`src/rtl/calc_feeder_if.sv`:
```
// Bundle of the feeder's upstream handshake, calc-stage bus and result outputs.
// The feeder uses the slave view; its environment uses the master view.
interface calc_feeder_if #(
  parameter int DEPTH = 4
);
  logic                   inValid;
  logic                   inReady;
  logic [7:0]             inNum1;
  logic [2:0]             inOp;
  logic [7:0]             inNum2;
  logic                   calcValid;
  logic [7:0]             calcData;
  logic [7:0]             calcOut;
  logic                   resValid;
  logic [7:0]             resData;
  logic                   resErr;
  logic [$clog2(DEPTH):0] count;

  modport slave (
    input  inValid, inNum1, inOp, inNum2, calcOut,
    output inReady, calcValid, calcData, resValid, resData, resErr, count
  );

  modport master (
    output inValid, inNum1, inOp, inNum2, calcOut,
    input  inReady, calcValid, calcData, resValid, resData, resErr, count
  );
endinterface

```
`src/rtl/calc_feeder.sv`:
```
// Queues {num1, op, num2} expressions and serialises each legal one into three
// beats for the downstream calc stage, then reports the calc result.
module calc_feeder #(
  parameter int DEPTH = 4
) (
  input  logic          clk,
  input  logic          rst,
  calc_feeder_if.slave  bus
);
  localparam int AW = $clog2(DEPTH);
  localparam logic [AW:0] FULL_COUNT = (AW+1)'(DEPTH);

  typedef enum logic [2:0] {
    IDLE,
    ISSUE_A,
    ISSUE_OP,
    ISSUE_B,
    CAPTURE
  } state_t;

  // ---------------- expression FIFO ----------------
  logic [18:0]   mem [DEPTH];
  logic [AW-1:0] wr_ptr_reg;
  logic [AW-1:0] rd_ptr_reg;
  logic [AW:0]   count_reg;
  logic          push;
  logic          pop;
  logic          full;
  logic          empty;
  logic [18:0]   head;
  logic [7:0]    head_num1;
  logic [2:0]    head_op;
  logic [7:0]    head_num2;
  logic          head_legal;

  assign full       = (count_reg == FULL_COUNT);
  assign empty      = (count_reg == '0);
  assign push       = bus.inValid && !full;
  assign head       = mem[rd_ptr_reg];
  assign head_num1  = head[18:11];
  assign head_op    = head[10:8];
  assign head_num2  = head[7:0];
  assign head_legal = !head_op[2];

  assign bus.inReady = !full;
  assign bus.count   = count_reg;

  generate
    for (genvar gi = 0; gi < DEPTH; gi++) begin : g_entry
      always_ff @(posedge clk) begin
        if (push && (wr_ptr_reg == AW'(gi))) begin
          mem[gi] <= {bus.inNum1, bus.inOp, bus.inNum2};
        end
      end
    end
  endgenerate

  // pop is only ever requested by the FSM when the FIFO is non-empty
  always_ff @(posedge clk) begin
    if (rst) begin
      wr_ptr_reg <= '0;
      rd_ptr_reg <= '0;
      count_reg  <= '0;
    end else begin
      if (push) begin
        wr_ptr_reg <= wr_ptr_reg + AW'(1);
      end
      if (pop) begin
        rd_ptr_reg <= rd_ptr_reg + AW'(1);
      end
      case ({push, pop})
        2'b10:   count_reg <= count_reg + (AW+1)'(1);
        2'b01:   count_reg <= count_reg - (AW+1)'(1);
        default: count_reg <= count_reg;
      endcase
    end
  end

  // ---------------- sequencing FSM ----------------
  state_t     state_reg, state_next;
  logic [2:0] op_reg, op_next;
  logic [7:0] num2_reg, num2_next;
  logic       calc_valid_reg, calc_valid_next;
  logic [7:0] calc_data_reg, calc_data_next;
  logic       res_valid_reg, res_valid_next;
  logic [7:0] res_data_reg, res_data_next;
  logic       res_err_reg, res_err_next;

  always_comb begin
    state_next      = state_reg;
    op_next         = op_reg;
    num2_next       = num2_reg;
    pop             = 1'b0;
    calc_valid_next = 1'b0;
    calc_data_next  = 8'd0;
    res_valid_next  = 1'b0;
    res_data_next   = res_data_reg;
    res_err_next    = res_err_reg;

    case (state_reg)
      IDLE: begin
        if (!empty) begin
          pop = 1'b1;
          if (head_legal) begin
            state_next      = ISSUE_A;
            op_next         = head_op;
            num2_next       = head_num2;
            calc_valid_next = 1'b1;
            calc_data_next  = head_num1;
          end else begin
            // illegal op never touches calc, so its sequence stays aligned
            res_valid_next = 1'b1;
            res_data_next  = 8'd0;
            res_err_next   = 1'b1;
          end
        end
      end
      ISSUE_A: begin
        state_next      = ISSUE_OP;
        calc_valid_next = 1'b1;
        calc_data_next  = {5'b0, op_reg};
      end
      ISSUE_OP: begin
        state_next      = ISSUE_B;
        calc_valid_next = 1'b1;
        calc_data_next  = num2_reg;
      end
      ISSUE_B: begin
        state_next = CAPTURE;
      end
      CAPTURE: begin
        res_valid_next = 1'b1;
        res_data_next  = bus.calcOut;
        res_err_next   = 1'b0;
        // an illegal head waits for IDLE so its pulse cannot collide with this one
        if (!empty && head_legal) begin
          pop             = 1'b1;
          state_next      = ISSUE_A;
          op_next         = head_op;
          num2_next       = head_num2;
          calc_valid_next = 1'b1;
          calc_data_next  = head_num1;
        end else begin
          state_next = IDLE;
        end
      end
      default: begin
        state_next = IDLE;
      end
    endcase
  end

  always_ff @(posedge clk) begin
    if (rst) begin
      state_reg      <= IDLE;
      op_reg         <= 3'd0;
      num2_reg       <= 8'd0;
      calc_valid_reg <= 1'b0;
      calc_data_reg  <= 8'd0;
      res_valid_reg  <= 1'b0;
      res_data_reg   <= 8'd0;
      res_err_reg    <= 1'b0;
    end else begin
      state_reg      <= state_next;
      op_reg         <= op_next;
      num2_reg       <= num2_next;
      calc_valid_reg <= calc_valid_next;
      calc_data_reg  <= calc_data_next;
      res_valid_reg  <= res_valid_next;
      res_data_reg   <= res_data_next;
      res_err_reg    <= res_err_next;
    end
  end

  assign bus.calcValid = calc_valid_reg;
  assign bus.calcData  = calc_data_reg;
  assign bus.resValid  = res_valid_reg;
  assign bus.resData   = res_data_reg;
  assign bus.resErr    = res_err_reg;
endmodule

```
`src/flat_wrapper.sv`:
```
// flat-port wrapper written by rule: the top's interface ports become plain ports
module calc_feeder_flat 
#(
  parameter int DEPTH = 4
)
  (clk, rst, bus_inValid, bus_inNum1, bus_inOp, bus_inNum2, bus_calcOut, bus_inReady, bus_calcValid, bus_calcData, bus_resValid, bus_resData, bus_resErr, bus_count);
  calc_feeder_if #(.DEPTH(DEPTH)) bus_i ();
  input  logic clk;
  input  logic rst;
  input wire logic [$bits(bus_i.inValid)-1:0] bus_inValid;
  input wire logic [$bits(bus_i.inNum1)-1:0] bus_inNum1;
  input wire logic [$bits(bus_i.inOp)-1:0] bus_inOp;
  input wire logic [$bits(bus_i.inNum2)-1:0] bus_inNum2;
  input wire logic [$bits(bus_i.calcOut)-1:0] bus_calcOut;
  output wire logic [$bits(bus_i.inReady)-1:0] bus_inReady;
  output wire logic [$bits(bus_i.calcValid)-1:0] bus_calcValid;
  output wire logic [$bits(bus_i.calcData)-1:0] bus_calcData;
  output wire logic [$bits(bus_i.resValid)-1:0] bus_resValid;
  output wire logic [$bits(bus_i.resData)-1:0] bus_resData;
  output wire logic [$bits(bus_i.resErr)-1:0] bus_resErr;
  output wire logic [$bits(bus_i.count)-1:0] bus_count;
  assign bus_i.inValid = bus_inValid;
  assign bus_i.inNum1 = bus_inNum1;
  assign bus_i.inOp = bus_inOp;
  assign bus_i.inNum2 = bus_inNum2;
  assign bus_i.calcOut = bus_calcOut;
  assign bus_inReady = bus_i.inReady;
  assign bus_calcValid = bus_i.calcValid;
  assign bus_calcData = bus_i.calcData;
  assign bus_resValid = bus_i.resValid;
  assign bus_resData = bus_i.resData;
  assign bus_resErr = bus_i.resErr;
  assign bus_count = bus_i.count;
  calc_feeder #(.DEPTH(DEPTH)) u_core (.clk(clk), .rst(rst), .bus(bus_i));
endmodule
```
`config.mk`:
```
export PLATFORM = ihp-sg13g2
export DESIGN_NAME = calc_feeder_flat
export DESIGN_NICKNAME = d
export VERILOG_FILES = /design/src/rtl/calc_feeder_if.sv /design/src/rtl/calc_feeder.sv /design/src/flat_wrapper.sv
export SDC_FILE = /design/constraint.sdc
export NUM_CORES = 1
export LEC_CHECK = 0
export BUFFER_PORTS_ARGS = -buffer_cell sg13g2_buf_2
export CELL_PAD_IN_SITES_DETAIL_PLACEMENT = 1
export CELL_PAD_IN_SITES_GLOBAL_PLACEMENT = 1
export CORE_MARGIN = 20
export CORE_UTILIZATION = 25
export CTS_CLUSTER_SIZE = 6
export DETAILED_ROUTE_END_ITERATION = 8
export PLACE_DENSITY = 0.55
export SYNTH_ARGS = -nofsm -noshare
export SYNTH_HDL_FRONTEND = slang
export SYNTH_SLANG_ARGS = --single-unit
```
`constraint.sdc`:
```
create_clock -name clk -period 3.4 [get_ports clk]
set_clock_uncertainty 0.2 [all_clocks]
set_input_delay 0.17 -clock clk [delete_from_list [all_inputs] [get_ports clk]]
set_output_delay 0.17 -clock clk [all_outputs]
set_load 0.02 [all_outputs]
```
Word-level counts from Yosys, hierarchy flattened

Memory sizes are Yosys's and may differ from the RTL's. A register that Yosys moved wholly into a read port is not among the register bits.
Index checks and enable logic that the tools add are counted.

Bits in registers: 40
Bits in writable memories: 76
Output and inout port bits: 23
Logic and storage cells: 102
Memories kept: 1

Memories:

| memory     | depth | bits a word | read ports | clocked after Yosys merged registers in | write ports | line              | text |
|---|---|---|---|---|---|---|---|
| u_core.mem | 4     | 19          | 1          | 1                                       | 1           | calc_feeder.sv:22 | `logic [18:0] mem [DEPTH];` |

Add/sub/neg operators: 4
Eq/ne operators: 14
Multiplexer cells: 51
Reduce and logical (&&, ||, !) cells: 21

Operators by type and width:

| operator                                             | count |
|---|---|
| 2-to-1 mux 8 bit                                     | 8 |
| 2-to-1 mux 19 bit                                    | 3 |
| OR reduction 19 bit                                  | 3 |
| case mux 8 bit (2 select lines)                      | 2 |
| case mux 8 bit (4 select lines)                      | 1 |
| 2-to-1 mux 1 bit                                     | 20 |
| 2-to-1 mux 3 bit                                     | 5 |
| case mux 3 bit (5 select lines)                      | 1 |
| case mux 3 bit (2 select lines)                      | 2 |
| 2-to-1 mux 2 bit                                     | 5 |
| equality test 2 bit (second input constant)          | 3 |
| equality test 3 x 2 -> 1 bit (second input constant) | 2 |
| equality test 3 bit (second input constant)          | 2 |
| logical AND 1 bit                                    | 6 |
| zero test 3 bit                                      | 2 |
| case mux 1 bit (2 select lines)                      | 3 |
| adder 2 x 1 -> 2 bit (second input constant)         | 2 |
| equality test 2 x 1 -> 1 bit (second input constant) | 2 |
| != test 2 x 1 -> 1 bit (second input constant)       | 2 |
| != test 2 bit (second input constant)                | 2 |
| AND reduction 4 bit                                  | 1 |
| nonzero test 2 bit                                   | 2 |
| adder 3 x 1 -> 3 bit (second input constant)         | 1 |
| equality test 3 x 1 -> 1 bit (second input constant) | 1 |
| 7 further kinds                                      | 9 |

Longest topological paths before layout

Gate-level depths: netlist of the first run.

Depth after elaboration: 10
Depth in mapped cells: 8
Gate-level depth less buffers: 5

Worst setup path after synthesis of the first run

Ideal clock, no wire load.

Path kind: reg2reg
From: reg u_core.count_reg[0] (netlist: u_core.bus.count[0])
To: mem u_core.mem[0][10]
Library setup time: 0.122 ns
Arrival: 1.052 ns
Data required time: 3.078 ns
Setup slack: 2.026 ns
Stages on the path, launching flop included: 9
Path buffers: 3
Clock period less this slack: 1.374 ns
Path through: dfrbpq_1 buf_8 nor2_2 a21oi_2 inv_1 nor3_1 buf_4 buf_8 mux2_1

Word-level cells in the longest chain between the ends: 10
Elaborated cells on any way between the ends: 26

Ends and longest elaborated chain:

| what                                                                        | line              | text |
|---|---|---|
| start, declared                                                             | calc_feeder.sv:25 | `logic [AW:0] count_reg;` |
| start signal, assigned                                                      | calc_feeder.sv:72 | `2'b10: count_reg <= count_reg + (AW+1)'(1);` |
| start signal, assigned                                                      | calc_feeder.sv:73 | `2'b01: count_reg <= count_reg - (AW+1)'(1);` |
| start signal, assigned                                                      | calc_feeder.sv:74 | `default: count_reg <= count_reg;` |
| equality test 3 bit *                                                       | calc_feeder.sv:36 | `assign full = (count_reg == FULL_COUNT);` |
| zero test 1 bit *                                                           | calc_feeder.sv:38 | `assign push = bus.inValid && !full;` |
| logical AND 1 bit *                                                         | calc_feeder.sv:38 |  |
| logical AND 1 bit                                                           | calc_feeder.sv:51 | `if (push && (wr_ptr_reg == AW'(gi))) begin` |
| 2-to-1 mux 1 bit                                                            | calc_feeder.sv:51 |  |
| 2-to-1 mux 1 bit (not written as such)                                      | calc_feeder.sv:52 | `mem[gi] <= {bus.inNum1, bus.inOp, bus.inNum2};` |
| OR reduction 19 bit (no line)                                               | n/a               |  |
| 2-to-1 mux 2 bit (no line) or 2-to-1 mux 1 bit (tied branches) (3 in a row) | n/a               |  |
| end, declared                                                               | calc_feeder.sv:22 |  |

Every way passes the cells marked *; elsewhere a longest branch is shown, timed or not.

==> key figures, run 1 <==
Pwr
  – Lkg Pwr: 1.55 uW
  – Max VDD drop: 8.22 mV
  – PD cells: 430 nW/um2

Placed design
  – Port bufs: 52
  – DP HPWL: 13200 um
  – Routability Congestion: 0.491

STA
  – Setup TNS: 0 ns
  – RSZ-0062 raised after global routing: no
  – Slew Limit Fails: 0
  – Max-fanout violation count: 1
  – Fin crit share: 0.620
  – Hold Violations, Final: 0
  – Hold slack: 0.0748 ns
  – Slew margin rel.: 0.743
  – Setup Viol. Count Final: 0
  – Fmax: 0.474 GHz
  – Slew @ Worst Pin: 0.645 ns
  – Crit path time final: 2.11 ns

Global routing
  – Pin count of the biggest net entering global routing: 17
  – First-pass GRT wire length: 28200 um
  – GRT overflow: 0
  – Total GRT Usage: 0.0454
  – Number of global-route vias before repair: 3993
  – Initial antenna violation count: 0

CTS
  – CTS tree: done
  – Root buffer cell: buf_8
  – Later-pin clock latency in the skew report: 0.37 ns
  – # H-tree levels: 5
  – Post-CTS setup buffer count: 0
  – CTS Buf Count: 49
  – Sink Count: 118
  – Worst-case clock buffer depth: 3
  – Worst-path clk slew: 0.02 ns

Worst setup path
  – Reg2Reg Setup Slack: 1.29 ns
  – CP Data Arrival Time: 2.16 ns
  – Critical Path RT: 3.45 ns
  – Worst R2R End: u_core.bus.resData[5]
  – CP max FO: 8
  – Critical Path Sink Type: flip-flop
  – Top Family by Delay on Critical Path: flip-flops
  – Startpoint Class: flip-flop
  – Critical path type: reg -> reg
  – Slowest stage delay, CP: 0.45 ns
  – CP Capture Point: u_core.bus.resData[5]
  – Critical Path Stages: 6
  – Reg2Reg Depth: 6
  – Sequence of cells on the critical path: mux4_1, a21oi_1, nand2b_1, a22oi_1, nor2_1, dlygate4sd3_1
  – Worst path slowest cell: dfrbpq_1
  – CP Buf/Inv Count: 1

Synthesis
  – Post-Syn Instances: 371
  – Distinct cells, synth: 32
  – Simple-gate share of the synthesized area: 0.0770
  – Synth Warn #: 1
  – Mean area per synthesized cell: 25.5 um2
  – Multiplexer share of the synthesized area: 0.226
  – #FFs+latches synth: 118
  – Sequential area share after synthesis: 0.611
  – Largest family of logic cells by synthesized area: multiplexers
  – Xor and xnor area share after synthesis: 0.00768
  – Compound-Gate Fraction of Synth Area: 0.0362
  – Synth Cell Area: 9450 um2

Detailed routing
  – DRT Pass-1 Iters: 4
  – Metal3 Wirelength: 7820 um
  – WL final: 18000 um
  – Metal2 Wirelength: 10100 um
  – ANT nets after route: 0
  – Residual DRC: 0
  – Post-DR wirelength/cell: 28.6 um
  – Via density: 5.39
  – Initial DRC Count: 90
  – Vias: 3386
  – Metal4 wire length: 68 um

Final layout
  – Largest register FFs: 76
  – Ant diodes: 0
  – Nets: 650
  – P&R area growth vs syn: 34.0%
  – Layout cell share with drive strength beyond 1: 0.174
  – Largest Register: u_core.mem

Die
  – DIE HEIGHT: 234 um
  – Die footprint: 55000 um2
  – Starting Density: 0.258
  – Die W: 234 um
  – Core Rows: 50
  – Core box area: 36700 um2
  – Tapcells: 0
  – I/O pin count: 53

Job
  – Max-cap violations: 0

Run status
  – Violated checks: fanout limit
  – Status: complete, but fails checks

Hold path
  – Hold WC Path Type: reg -> reg
  – Hold path start: u_core.op_reg[2]
cell usage in the layout, fill, tap and decap left out:
| cell type | instances |
|---|---|
| mux4_1 | 19 |
| inv_1 | 13 |
| and3_1 | 2 |
| buf_1 | 21 |
| buf_16 | 16 |
| xor2_1 | 2 |
| nand2b_1 | 3 |
| o21ai_1 | 1 |
| a21oi_1 | 16 |
| and2_1 | 2 |
| nor2b_2 | 1 |
| buf_8 | 33 |
| or2_1 | 2 |
| mux2_1 | 78 |
| nand2_2 | 2 |
| nor4_1 | 1 |
| nand3_1 | 2 |
| nor2_2 | 2 |
| nand2_1 | 25 |
| buf_2 | 53 |
| dlygate4sd3_1 | 33 |
| tiehi | 118 |
| nor2b_1 | 5 |
| a21oi_2 | 1 |
| nor3_1 | 6 |
| dfrbpq_1 | 118 |
| or3_2 | 1 |
| and4_1 | 1 |
| nand3b_1 | 2 |
| a22oi_1 | 16 |
| nor2_1 | 30 |
| xnor2_1 | 3 |
report_power, final:
| part | internal, uW | total [uW] | switching [uW] |
|---|---|---|---|
| Combinational | 479 | 850 | 371 |
| Sequential | 2470 | 2660 | 182 |
| Clock | 1400 | 1940 | 540 |
| Total | 4350 | 5450 | 1090 |
through the flow:
step / total power (uW) / worst slack (ns) / cell area [um2] / instances / util
finish: 5450 / 1.29 / 12700 / 628 / 0.346
global route: 5690 / 1.11 / 12700 / 628 / 0.346
CTS: 5500 / 1.29 / 12700 / 628 / 0.346
detailed placement: 3520 / 1.33 / 10600 / 536 / 0.288
global placement: 3500 / 1.37 / 10600 / 536 / 0.288
floorplan: 3310 / 2.03 / 10300 / 488 / -
per-layer routing:
metal	global-route usage	part of all wire	vias up
Metal3	0.0738	0.43	12
Metal1	-	-	1833
Metal2	0.112	0.56	1541
Metal4	0	0.0038	0
Metal5	0	0	-
area by class of cell:
type | instances | area, um2
tie cells | 118 | 856
inverters | 3 | 16.3
fillers | 2443 | 24000
multi-input cells | 223 | 3280
repair buffers | 107 | 1170
clock inverters | 10 | 54.4
flip-flops and latches | 118 | 5780
clock buffers | 49 | 1500
cells in the mapped netlist:
cell	number	area (um2)
tiehi	1	7.26
or3_2	1	14.5
nand2_1	25	181
buf_16	1	45.4
or2_1	2	18.1
xnor2_1	3	43.5
buf_8	4	94.3
nor2_2	2	21.8
buf_1	9	65.3
and4_1	1	14.5
a21oi_1	16	145
a22oi_1	16	174
mux2_1	78	1420
a21oi_2	1	14.5
buf_4	10	145
xor2_1	2	29.0
buf_2	2	18.1
nor3_1	6	54.4
nor2b_2	1	12.7
dfrbpq_1	118	5780
nand2b_1	3	27.2
nand3b_1	2	25.4
o21ai_1	1	9.07
nor2_1	30	218
and2_1	2	18.1
and3_1	2	25.4
mux4_1	19	724
nand2_2	2	21.8
nor4_1	1	10.9
nor2b_1	5	45.4
inv_1	3	16.3
nand3_1	2	18.1
worst register-to-register path, stage delays in order, from the launching register on:
cell and delay, ns:
dfrbpq_1 0.45, mux4_1 0.36, a21oi_1 0.11, nand2b_1 0.28
a22oi_1 0.16, nor2_1 0.06, dlygate4sd3_1 0.38
cell families after synthesis:
logic type                after synthesis
buffers and inverters                  29
and+or+nand+nor                        87
DFF                                   118
xor gates and xnor gates                5
other                                   1
AOI/OAI and AO/OA                      34
muxes                                  97
worst min path at each step:
stage,endpoint,slack (ns),cells past startpoint
after detailed placement,u_core.op_reg[2],0.07,2
final,u_core.op_reg[2],0.07,2
after CTS,u_core.op_reg[2],0.07,2
after floorplan,u_core.op_reg[2],0.05,2
after global placement,u_core.op_reg[2],0.07,2
after global routing,u_core.op_reg[2],0.10,2
repair_timing:
action	4_1_cts	5_1_grt
hold buffers	33	0
hold endpoints to repair	93	0
resized for setup	0	0
Power figures use the tool's default switching activity.
==> inputs of run 2 (changes only) <==
PLACE_DENSITY = 0.56   (was 0.55)
clock period = 1.7 ns   (was 3.4 ns; I/O delays follow)
==> key figures, run 2 (synthesis results as in run 1) <==
CTS
  – Worst-case clock buffer depth: 3
  – Post-CTS setup buffer count: 0
  – CTS resizes: 0
  – Root buffer cell: buf_8
  – CTS Buf Count: 49
  – # H-tree levels: 5
  – Sink Count: 118
  – Later-pin clock latency in the skew report: 0.37 ns
  – Worst-path clk slew: 0.02 ns
  – CTS tree: done

STA
  – Fmax: 0.643 GHz
  – Setup TNS: 0 ns
  – Setup Viol. Count Final: 0
  – Hold Violations, Final: 0
  – Max-fanout violation count: 1
  – Slew @ Worst Pin: 0.383 ns
  – Slew Limit Fails: 0
  – Crit path time final: 1.55 ns
  – Slew margin rel.: 0.847
  – RSZ-0062 raised after global routing: no
  – Fin crit share: 0.914

Die
  – DIE HEIGHT: 234 um
  – Core box area: 36700 um2
  – Die footprint: 55000 um2
  – Starting Density: 0.258
  – I/O pin count: 53
  – Tapcells: 0
  – Core Rows: 50
  – Die W: 234 um

Hold path
  – Hold WC Path Type: in -> reg

Worst setup path
  – CP Data Arrival Time: 1.60 ns
  – CP max FO: 8
  – Startpoint Class: flip-flop
  – Critical Path Sink Type: flip-flop
  – Critical Path RT: 1.75 ns
  – Top Family by Delay on Critical Path: buffers and inverters
  – Worst path slowest cell: dfrbpq_1
  – Sequence of cells on the critical path: nor2_2, a21oi_2, inv_1, nor3_1, buf_2, buf_1, mux2_1
  – CP Buf/Inv Count: 3
  – Slowest stage delay, CP: 0.26 ns
  – Critical path type: reg -> reg

Run status
  – Status: complete, but fails checks
  – Violated checks: fanout limit

Placed design
  – Port bufs: 52
  – DP HPWL: 13000 um
  – Routability Congestion: 0.485
  – Dpl cell area: 10700 um2

Detailed routing
  – WL final: 17700 um
  – Vias: 3381
  – DRT Pass-1 Iters: 4
  – Post-DR wirelength/cell: 27.8 um
  – Via density: 5.32
  – Initial DRC Count: 79
  – ANT nets after route: 0
  – Residual DRC: 0

Pwr
  – PD cells: 859 nW/um2
  – Max VDD drop: 7.52 mV
  – Lkg Pwr: 1.54 uW

Global routing
  – Pin count of the biggest net entering global routing: 17
  – Total GRT Usage: 0.0450
  – Number of global-route vias before repair: 4016
  – Initial antenna violation count: 0
  – First-pass GRT wire length: 28000 um
  – GRT overflow: 0

Final layout
  – P&R area growth vs syn: 34.5%
  – Largest register FFs: 76
  – Final Instance Area: 12700 um2
  – Most frequent cells in the layout: dfrbpq_1, tiehi, mux2_1, buf_2, buf_8
  – Ant diodes: 0
  – Nets: 657
  – Layout fillers: 2427
  – Layout cell share with drive strength beyond 1: 0.181
  – Largest Register: u_core.mem

Job
  – Max-cap violations: 0
==> run 2: changes by cell type in the layout (fill, tap and decap cells not counted), sizes merged <==
cell         previous run  this run
buf                   123       134
dlygate4sd3            33        29
==> run 2: power by group <==
part	total (uW)	internal [uW]	switching, uW
Clock	3920	2800	1110
Combinational	1750	980	768
Sequential	5270	4950	318
==> run 2: final cells by class <==
cell class	instances	area, um2	share of cell area
inverters	3	16.3	0.00128
multi-input cells	223	3280	0.258
tie cells	118	856	0.0673
clock buffers	49	1500	0.118
flip-flops and latches	118	5780	0.454
repair buffers	114	1230	0.0964
clock inverters	10	54.4	0.00428
==> run 2: path summary, 6_finish.rpt <==
path                            cells past startpoint             endpoint                start  slack (ns)
worst max-delay path                                7     u_core.mem[0][1]  u_core.bus.count[0]        0.15
worst min-delay path                                3  u_core.state_reg[2]                  rst        0.06
worst max register to register                      7     u_core.mem[0][1]  u_core.bus.count[0]        0.15
worst min register to register                      2     u_core.op_reg[2]     u_core.op_reg[2]        0.08
==> run 2: what timing repair did <==
item,CTS,global route
endpoints found under the setup margin,0,0
hold endpoints to repair,104,0
hold buffers,29,0
==> run 2: worst min-delay path, stage by stage <==
cell           delay, ns
dlygate4sd3_1       0.35
buf_2               0.11
nor3_1              0.05
==> run 2: stage by stage <==
stage               instances  hold slack, ns   util  total power (uW)  setup WS [ns]
floorplan                 488          0.0134      -              6630          0.326
global placement          547          0.0562  0.292              7010          0.172
detailed placement        547          0.0699  0.292              7040          0.142
CTS                       635          0.0498  0.347             11100          0.117
global route              635          0.0657  0.347             11400         0.0259
finish                    635          0.0639  0.347             10900          0.146
==> run 2: per-layer routing <==
| layer | up-vias | global-route usage | wire length [um] |
|---|---|---|---|
| Metal1 | 1859 | - | - |
| Metal2 | 1505 | 0.110 | 9520 |
| Metal3 | 17 | 0.0743 | 8040 |
| Metal4 | 0 | 0 | 116 |
| Metal5 | - | 0 | 0 |
==> inputs of run 3 (changes only) <==
CAP_MARGIN = 20   (was unset)
HOLD_SLACK_MARGIN = 0.05   (was unset)
SETUP_SLACK_MARGIN = 0.3   (was unset)
==> key figures, run 3 (synthesis results as in run 1) <==
Run status
  – Status: complete, but fails checks
  – Violated checks: fanout limit

Detailed routing
  – Metal2 Wirelength: 9860 um
  – WL final: 18100 um
  – DRT Pass-1 Iters: 4
  – Vias: 3478
  – Initial DRC Count: 69
  – Via density: 5.29
  – Residual DRC: 0
  – ANT nets after route: 0
  – Post-DR wirelength/cell: 27.6 um
  – Metal3 Wirelength: 8150 um
  – Metal4 wire length: 115 um

Global routing
  – Total GRT Usage: 0.0457
  – Pin count of the biggest net entering global routing: 17
  – Initial antenna violation count: 0
  – First-pass GRT wire length: 28400 um
  – Number of global-route vias before repair: 4056
  – GRT overflow: 0

Hold path
  – Worst Hold Depth: 3
  – Hold path start: rst
  – Hold WC Path Type: in -> reg
  – Endpoint, Worst Hold: u_core.rd_ptr_reg[1]

Die
  – Core Rows: 50
  – Tapcells: 0
  – I/O pin count: 53
  – DIE HEIGHT: 234 um
  – Die W: 234 um
  – Core box area: 36700 um2
  – Starting Density: 0.258
  – Die footprint: 55000 um2

STA
  – Slew Limit Fails: 0
  – Setup Viol. Count Final: 0
  – Slew margin rel.: 0.890
  – Fmax: 0.741 GHz
  – Hold Violations, Final: 0
  – Fin crit share: 0.794
  – Hold slack: 0.0745 ns
  – Setup TNS: 0 ns
  – Max-fanout violation count: 1
  – RSZ-0062 raised after global routing: yes
  – Crit path time final: 1.35 ns
  – Slew @ Worst Pin: 0.275 ns

Worst setup path
  – Reg2Reg Setup Slack: 0.35 ns
  – Critical path type: reg -> reg
  – Critical Path Sink Type: flip-flop
  – Reg2Reg Depth: 5
  – CP max FO: 5
  – CP Data Arrival Time: 1.40 ns
  – Startpoint Class: flip-flop
  – Worst R2R End: u_core.bus.count[1]
  – Critical Path RT: 1.75 ns

Final layout
  – P&R area growth vs syn: 37.6%
  – Layout cell share with drive strength beyond 1: 0.218
  – Most frequent cells in the layout: tiehi, dfrbpq_1, mux2_1, buf_2, buf_8
  – Largest register FFs: 76
  – Nets: 679
  – Largest Register: u_core.mem
  – Ant diodes: 0
  – Most common cell after layout, fill and taps aside: tiehi

CTS
  – CTS Buf Count: 49
  – Later-pin clock latency in the skew report: 0.37 ns
  – Sink Count: 118
  – # H-tree levels: 5
  – Worst-path clk slew: 0.03 ns
  – CTS tree: done
  – Worst-case clock buffer depth: 3
  – Root buffer cell: buf_8

Placed design
  – DP HPWL: 13000 um
  – Port bufs: 52
  – Routability Congestion: 0.485

Pwr
  – PD cells: 854 nW/um2
  – Lkg Pwr: 1.53 uW
  – Max VDD drop: 10.1 mV

Job
  – Max-cap violations: 0
run 3: how the worst max path moves through the flow:
stage	end	slack, ns
floorplan	u_core.mem[0][10]	0.33
global placement	u_core.mem[2][8]	0.17
detailed placement	u_core.mem[2][14]	0.14
CTS	u_core.bus.count[1]	0.31
global route	u_core.num2_reg[1]	0.28
finish	u_core.bus.count[1]	0.35
run 3: repair_timing:
item	in CTS	in global routing
setup buffers	9	12
pin swaps	2	6
resized for setup	14	12
hold endpoints to repair	106	0
cloned	0	0
setup endpoints to repair	98	86
hold buffers	30	0
run 3: cell type report:
cell class,count,area (um2)
clock inverters,10,54.4
repair buffers,136,1480
inverters,3,16.3
tie cells,118,856
multi-input cells,223,3310
clock buffers,49,1500
fillers,2433,23600
flip-flops and latches,118,5790
run 3: metal layers:
layer   GRT usage  part of all wire  vias up
Metal1          -                 -     1904
Metal2      0.112              0.54     1555
Metal3     0.0748              0.45       19
Metal4          0            0.0063        0
Metal5          0                 0        -
run 3: metrics by stage:
| stage | cell area, um2 | power, uW | utilization | std cells | setup slack [ns] |
|---|---|---|---|---|---|
| CTS | 12900 | 11100 | 0.351 | 645 | 0.308 |
| floorplan | 10300 | 6630 | - | 488 | 0.326 |
| global placement | 10700 | 7010 | 0.292 | 547 | 0.172 |
| global route | 13000 | 11600 | 0.355 | 657 | 0.280 |
| detailed placement | 10700 | 7040 | 0.292 | 547 | 0.142 |
| finish | 13000 | 11100 | 0.355 | 657 | 0.351 |
run 3: where the power goes:
part | total (uW) | internal (uW) | switching (uW)
registers | 5270 | 4950 | 317
clock network | 3930 | 2800 | 1120
logic | 1910 | 1090 | 820
total | 11100 | 8850 | 2260
run 3: worst max-delay path: stages, from the launching register on:
cell and delay, ns:
dfrbpq_2 0.21, mux4_1 0.33, nand2_2 0.08, nand2_2 0.10, mux2_1 0.16, mux2_1 0.16
